==> config.mk <==
export PLATFORM = ihp-sg13g2
export DESIGN_NAME = mod_updown_counter
export DESIGN_NICKNAME = d
export VERILOG_FILES = /design/src/rtl/mod_updown_counter.sv
export SDC_FILE = /design/constraint.sdc
export NUM_CORES = 1
export LEC_CHECK = 0
export BUFFER_PORTS_ARGS = -buffer_cell sg13g2_buf_2
export CAP_MARGIN = 40
export CORE_AREA = 22 22 85 88
export DETAILED_ROUTE_END_ITERATION = 10
export DIE_AREA = 0 0 107 110
export GPL_TIMING_DRIVEN = 1
export HOLD_SLACK_MARGIN = 0.1
export PLACE_DENSITY = 0.53
export SLEW_MARGIN = 20
export SYNTH_ARGS = -nofsm -noshare
export SYNTH_HDL_FRONTEND = slang
export SYNTH_SLANG_ARGS = --single-unit
==> constraint.sdc <==
create_clock -name clk -period 2 [get_ports clk]
set_clock_uncertainty 0.2 [all_clocks]
set_input_delay 0.4 -clock clk [delete_from_list [all_inputs] [get_ports clk]]
set_output_delay 0.4 -clock clk [all_outputs]
set_load 0.1 [all_outputs]
==> src/rtl/mod_updown_counter.sv <==
// Purpose: parametrised synchronous up/down counter with modulus, prescaler, load, wrap/one-shot modes and flags.
// Latency: q, wrap and done update on the edge after a tick or load; tc is combinational in the tick cycle.
// Backpressure: none; en=0 freezes prescaler and count, and done=1 freezes everything until load or reset.
module mod_updown_counter #(
  parameter int WIDTH    = 4,
  parameter int MODULUS  = 16,
  parameter int PRESCALE = 1
) (
  input  logic             clk,
  input  logic             reset,
  input  logic             en,
  input  logic             up,
  input  logic             load,
  input  logic [WIDTH-1:0] load_val,
  input  logic             mode,
  output logic [WIDTH-1:0] q,
  output logic             tc,
  output logic             wrap,
  output logic             done
);

  // Prescaler is at least one bit wide so PRESCALE=1 still has a legal vector.
  localparam int PW = (PRESCALE > 1) ? $clog2(PRESCALE) : 1;
  localparam logic [WIDTH-1:0] MAX_VAL  = WIDTH'(MODULUS - 1);
  localparam logic [PW-1:0]    PRE_LAST = PW'(PRESCALE - 1);

  logic [WIDTH-1:0] q_q, q_d;
  logic [PW-1:0]    pre_q, pre_d;
  logic             wrap_q, wrap_d;
  logic             done_q, done_d;

  logic [WIDTH-1:0] term_val;
  logic [WIDTH-1:0] load_clamped;
  logic             at_term;
  logic             tick;

  // Terminal value depends on direction; the tick fires on the last enabled prescaler cycle.
  always_comb begin
    term_val     = up ? MAX_VAL : '0;
    at_term      = (q_q == term_val);
    tick         = en & ~done_q & (pre_q == PRE_LAST);
    tc           = tick & at_term;
    load_clamped = (load_val > MAX_VAL) ? MAX_VAL : load_val;
  end

  // Next-state: load beats tick beats hold; wrap simply follows tc unless a load intervenes.
  always_comb begin
    q_d    = q_q;
    pre_d  = pre_q;
    wrap_d = tc;
    done_d = done_q;
    if (load) begin
      q_d    = load_clamped;
      pre_d  = '0;
      wrap_d = 1'b0;
      done_d = 1'b0;
    end else if (en && !done_q) begin
      if (tick) begin
        pre_d = '0;
        if (at_term) begin
          if (mode) begin
            // One-shot: hold at the terminal value and stop.
            done_d = 1'b1;
          end else begin
            q_d = up ? '0 : MAX_VAL;
          end
        end else begin
          q_d = up ? (q_q + WIDTH'(1)) : (q_q - WIDTH'(1));
        end
      end else begin
        pre_d = pre_q + PW'(1);
      end
    end
  end

  // State registers with synchronous reset, which also drops any pending wrap pulse.
  always_ff @(posedge clk) begin
    if (reset) begin
      q_q    <= '0;
      pre_q  <= '0;
      wrap_q <= 1'b0;
      done_q <= 1'b0;
    end else begin
      q_q    <= q_d;
      pre_q  <= pre_d;
      wrap_q <= wrap_d;
      done_q <= done_d;
    end
  end

  assign q    = q_q;
  assign wrap = wrap_q;
  assign done = done_q;

endmodule
; ---- Word level (Yosys, flattened, before mapping)
; Cells that the tools add are included.
[op_classes]
add_sub_neg = 3
eq_ne = 2
mux = 9
bitwise = 5
reduce_logical = 7
[ops]
columns = op, n
row1 = 4-bit two-way mux, 8
row2 = "4-bit by 1-bit adder with 4-bit output, second input constant", 1
row3 = 4-bit == test, 1
row4 = 4-bit AND reduction, 1
row5 = 2-bit nonzero test, 2
row6 = "4-bit by 1-bit subtractor with 4-bit output, second input constant", 1
row7 = 1-bit AND, 3
row8 = "3-bit != test, second input constant", 1
row9 = 3-bit AND reduction, 1
row10 = 1-bit inverter, 2
row11 = 2-bit OR reduction, 1
row12 = "1-bit adder, second input constant", 1
row13 = 1-bit logical AND, 1
row14 = 1-bit logical NOT, 1
row15 = 1-bit two-way mux, 1
[totals]
ff_bits = 7
inputBits = 10
output_inout_bits = 7
elab_cells = 30

; ---- Longest topological paths before layout
; Gate-level depths: netlist (run 1).
[depth]
ltp_word = 6
depth_mapped = 5
ltp_nobuf = 4

; ---- Worst setup path before layout (run 1)
; Ideal clock, no wire load.
[synth_path]
path_type = register to output
start = reg q_q[0] (netlist: q[0])
end = out tc
t_arrival_ps = 1338
t_required_ps = 1400
path_slack_ps = 62
path_stages_with_launch = 5
path_buffers = 0
cell_sequence = dfrbpq_1 and4_2 mux2_2 nand2_1 inv_1
[synth_between]
elab_chain_cells = 2
[synth_lines]
columns = element, line_no
row1 = "start, declared", 27  ; logic [WIDTH-1:0] q_q, q_d;
row2 = "start signal, assigned", 84  ; q_q <= q_d;
row3 = 4-bit == test, 40  ; at_term = (q_q == term_val);
row4 = 1-bit AND, 42  ; tc = tick & at_term;
row5 = "end, declared", 17  ; output logic tc,
; Every way passes these cells.

; ---- Worst setup path after layout (run 1)
[layout_path]
start = in up
end = out tc
[layout_between]
elab_chain_cells = 3
[layout_lines]
columns = element, line_no
row1 = "start, declared", 12  ; input logic up,
row2 = 4-bit two-way mux, 39  ; term_val = up ? MAX_VAL : '0;
row3 = 4-bit == test, 40
row4 = 1-bit AND, 42
; Every way passes these cells.

==> impl_metrics.toml, run 1 <==
[status]
status = "finished clean"

[hold_path]
hp-start = "done"
hp-class = "reg -> reg"

[timing]
fin_crit_ps = 1750
drv_fanout = 0
max-slew-margin-rel = 0.913
finalSetupViolations = 0
worst_pin_slew_ps = 218
holdWs_ps = 125
rsz0062_at_grt = "false"
setup_ws_ps = 247
setup_tns_ps = 0
finalHoldViolCount = 0
fin_crit_sh = 0.877
max_freq_mhz = 570
finalMaxSlewViolations = 0

[yosys]
seq_area_frac_synth = 0.377
syn_area_um2 = 909
netlist.area_leader.share = 0.377
ys_top_cells_by_area = "dfrbpq_1 38%, nand3_1 6.0%, inv_1 4.8%, nand4_1 4.8%, nor4_2 4.8%"
netlist_instances = 64
synth_top_cell_by_area = "dfrbpq_1"
synth_cell_types = 27
synth_seq_cells = 7
syn_area_per_cell_um2 = 14.2
yosys_warnings = 1

[global_route]
antenna_found_initial = 0
grt_max_degree = 8
grtUsageTotal = 0.0278
grt-ovfl-total = 0
grt_pass1_wl_um = 3460
grt_pass1_vias = 564

[worst_setup_path]
cp_slowest_stage_delay_ps = 220
critical_path.reg2reg.startpoint = "q[1]"
crit_chain = "buf_2 -> and4_2 -> mux2_2 -> nand2_1 -> inv_1 -> buf_2"
worst_path_max_delay_cell = "and4_2"
critPathLaunch = "up"
end_kind = "primary output"
startpoint_type = "input port"
cpMostUsedCell = "buf_2"
arrival_ps = 1150
crit_type = "in -> out"
worstPathRequired_ps = 1400
ff2ff_setup_slack_ps = 760
critPathMaxFanout = 5

[final_layout]
n_fill_cell = 298
area_growth_syn_to_layout_pct = 25.9
final_common_cell = "buf_2"
instances_no_fill = 92
layout_common_cells = "19 x buf_2, 9 x inv_1, 7 x dfrbpq_1, 7 x tiehi, 6 x nand3_1"
fin_nets = 103
post-route-cell-area_mm2 = 0.00114
post-route-util = 0.283
antenna_cells = 0
layout-drive-gt1-share = 0.261

[cts]
cts_htree_levels = 1
path_clk_slew_ps = 40
cts_tree = "done"
clock_latency_ps = 150
hold_buffers = 0
cts_resized = 0
clock_sinks = 7
clock_path_buffers = 2
cts_root_buf = "buf_2"
cts_buffers = 3
cts_setup_buffers = 0

[detailed_routing]
drt-wirelength-per-cell_um = 22.3
vias_per_cell = 5.73
drt-initial-drc-count = 29
via_count = 527
first_pass_iters = 4
drt_wl_total_um = 2050
drc = 0
dr_wl_metal3_um = 921
wl_metal4_um = 53
wl_metal2_um = 1080
ant_nets = 0

[pwr]
clockPowerShare = 0.185
p_int_mw = 0.255
cellPowerDensity_mw_per_mm2 = 308
seq_power_share = 0.580
comb_power_share = 0.235
p_leak_nw = 181
vdd_drop_max_mv = 1.00
p_switching_mw = 0.0973
swShare = 0.276
finalPower_mw = 0.352

[floorplanning]
start_util = 0.225
ios = 17
core_area_mm2 = 0.00404
fp.dieH_um = 110
nWellTaps = 0
die_area_mm2 = 0.0118
dieWidth_um = 107
row_count = 17

[placement]
place_ws_ps = 239
io_buffers = 16
post_dp_cell_area_mm2 = 0.00111
dp_hpwl_um = 1700
dp.cells = 88
gp_congestion = 0.473

[flow_run]
drv_cap = 0
power by group through the flow:
| stage | Clock [mW] | Sequential (mW) | Combinational (mW) |
|---|---|---|---|
| global route | 0.0782 | 0.205 | 0.0892 |
| finish | 0.0652 | 0.204 | 0.0826 |
| CTS | 0.0707 | 0.204 | 0.0828 |
| global placement | 0 | 0.207 | 0.0823 |
| detailed placement | 0 | 0.207 | 0.0825 |
| floorplan | 0 | 0.232 | 0.0349 |
sequential cells by signal, indices dropped and copies added, names as in the netlist:
| name | flops |
|---|---|
| wrap | 1 |
| done | 1 |
| q | 4 |
| pre_q | 1 |
layout make-up:
cell class | count | area [µm²] | area share
clock inverters | 1 | 5.44 | 0.00475
tie cells | 7 | 50.8 | 0.0444
clock buffers | 3 | 27.2 | 0.0238
repair buffers | 19 | 167 | 0.146
inverters | 8 | 43.5 | 0.0380
multi-input cells | 47 | 508 | 0.444
flip-flops and latches | 7 | 343 | 0.300
cell families after synthesis:
family / Yosys count / synth area share
and+or+nand+nor: 36 / 0.409
AOI/OAI and AO/OA: 9 / 0.112
buffers and inverters: 9 / 0.0559
DFF: 7 / 0.377
xor gates and xnor gates: 1 / 0.0160
muxes: 1 / 0.0220
other: 1 / 0.00798
synthesized netlist by cell type (all sizes together):
cell,n
tiehi,1
nor3,2
dfrbpq,7
nor4,3
a21o,2
nand4,4
buf,1
and2,1
or2,1
or3,1
and4,2
a221oi,2
nand2,4
a22oi,1
or4,1
nor2b,3
nand3,6
a21oi,2
nand2b,2
and3,1
inv,8
nor2,5
o21ai,2
xnor2,1
mux2,1
final timing paths:
kind / endpoint / cells past startpoint
worst max-delay path: tc / 6
worst min-delay path: done / 2
worst max register to register: q[1] / 4
worst min register to register: done / 2
worst max-delay path: cells and delay by family:
family,cells,cell delay (ps)
mux,1,130
simple gates,2,290
buf+inv,3,330
metal layers:
layer / up-vias / part of all wire / track usage
Metal2: 232 / 0.52 / 0.0699
Metal4: 0 / 0.026 / 0
Metal5: - / 0 / 0
Metal3: 10 / 0.45 / 0.0439
Metal1: 285 / - / -
Note: power is estimated with default switching activity, not from simulation.
==> run 2: changes to the inputs <==
Settings changed: GPL_TIMING_DRIVEN 1 to 0.
==> impl_metrics.toml, run 2 (synthesized netlist as in run 1, its figures left out) <==
[final_layout]
antenna_cells = 0
n_fill_cell = 300
multiInputGateArea_um2 = 508
layout_common_cells = "18 x buf_2, 9 x inv_1, 7 x dfrbpq_1, 7 x tiehi, 6 x nand3_1"
area_growth_syn_to_layout_pct = 24.9
layout-drive-gt1-share = 0.253
final_common_cell = "buf_2"
fin_nets = 102
seq_area_um2 = 343
largest_reg_flops = 4

[cts]
cts_buffers = 3
clock_path_buffers = 2
path_clk_slew_ps = 60
cts_root_buf = "buf_2"
cts_resized = 0
cts_tree = "done"
clock_sinks = 7
hold_buffers = 0
cts_setup_buffers = 0
clock_latency_ps = 160
cts_htree_levels = 1

[floorplanning]
die_area_mm2 = 0.0118
core_area_mm2 = 0.00404
row_count = 17
fp.dieH_um = 110
nWellTaps = 0
dieWidth_um = 107
start_util = 0.225
ios = 17

[timing]
max-slew-margin-rel = 0.911
rsz0062_at_grt = "false"
worst_pin_slew_ps = 224
fin_crit_ps = 1830
finalHoldViolCount = 0
max_freq_mhz = 546
finalSetupViolations = 0
fin_crit_sh = 0.916
setup_tns_ps = 0
finalMaxSlewViolations = 0
drv_fanout = 0

[global_route]
gr-max-usage-layer = "Metal2"
gr-usage-metal3 = 0.0436
antenna_found_initial = 0
metal2_usage = 0.0654
grtUsageTotal = 0.0267
use_metal4 = 0
grt_pass1_wl_um = 3280
grt-ovfl-total = 0
grt_pass1_vias = 541
grt_max_degree = 9

[detailed_routing]
dr_wl_metal3_um = 917
ant_nets = 0
drt-initial-drc-count = 29
via_count = 502
drt_wl_total_um = 2050
vias_per_cell = 5.52
first_pass_iters = 3
drt-wirelength-per-cell_um = 22.5
wl_metal4_um = 0
drc = 0
wl_metal2_um = 1130

[worst_setup_path]
critPathMaxFanout = 8
crit_type = "reg -> out"
worstPathRequired_ps = 1400
arrival_ps = 1230
startpoint_type = "flop"
end_kind = "primary output"

[placement]
dp_hpwl_um = 1680
io_buffers = 15
gp_congestion = 0.473

[hold_path]
hp-class = "reg -> reg"

[flow_run]
drv_cap = 0

[pwr]
p_switching_mw = 0.100
p_int_mw = 0.254
clockPowerShare = 0.193
finalPower_mw = 0.354
seq_power_share = 0.572
p_leak_nw = 181
cellPowerDensity_mw_per_mm2 = 312
comb_power_share = 0.235
swShare = 0.283
vdd_drop_max_mv = 1.00

[status]
status = "finished clean"
==> run 2: cell types whose count changed in the layout (fill, tap and decap cells not counted), sizes merged <==
cell / previous run / this run
buf: 22 / 21
==> run 2: power groups by stage <==
| stage | Sequential [mW] | Clock (mW) | Combinational, mW |
|---|---|---|---|
| 3_3_place_gp | 0.207 | 0 | 0.0792 |
| 2_1_floorplan | 0.232 | 0 | 0.0349 |
| 3_5_place_dp | 0.206 | 0 | 0.0833 |
| 5_1_grt | 0.203 | 0.0803 | 0.0894 |
| 6_report | 0.203 | 0.0684 | 0.0832 |
| 4_1_cts | 0.203 | 0.0715 | 0.0834 |
==> run 2: metal layers <==
layer   part of all wire  vias up
Metal1                 -      281
Metal2              0.55      221
Metal4                 0        0
Metal5                 0        -
Metal3              0.45        0
==> run 2: worst paths after layout <==
check	start	endpoint	slack, ps	cells past startpoint
setup / recovery	q[0]	tc	170	6
hold reg to reg	done	done	120	2
hold / removal	done	done	120	2
setup reg to reg	q[0]	q[1]	650	5
==> run 2: worst max-delay path, stage by stage (launching register included) <==
cell and delay [ps]:
dfrbpq_1 190, buf_1 150, nor4_2 230, mux2_2 170, nand2_1 80, inv_1 50
buf_2 210
==> run 2: stage by stage <==
step	hold WS [ps]	utilization	setup slack, ps	cells	instance area [µm²]
6_report	119	0.281	167	91	1140
5_1_grt	163	0.281	69.0	91	1140
4_1_cts	123	0.281	159	91	1140
3_5_place_dp	110	0.273	228	87	1100
3_3_place_gp	106	0.269	228	85	1090
2_1_floorplan	95.2	-	61.5	70	953
==> run 2: layout make-up <==
cell class                 instances  share of cell area
multi-input combinational         47               0.447
buffer                             1             0.00639
timing repair buffer              17               0.133
clock buffer                       3              0.0240
clock inverter                     1             0.00479
inverter                           8              0.0383
sequential                         7               0.302
tie                                7              0.0447
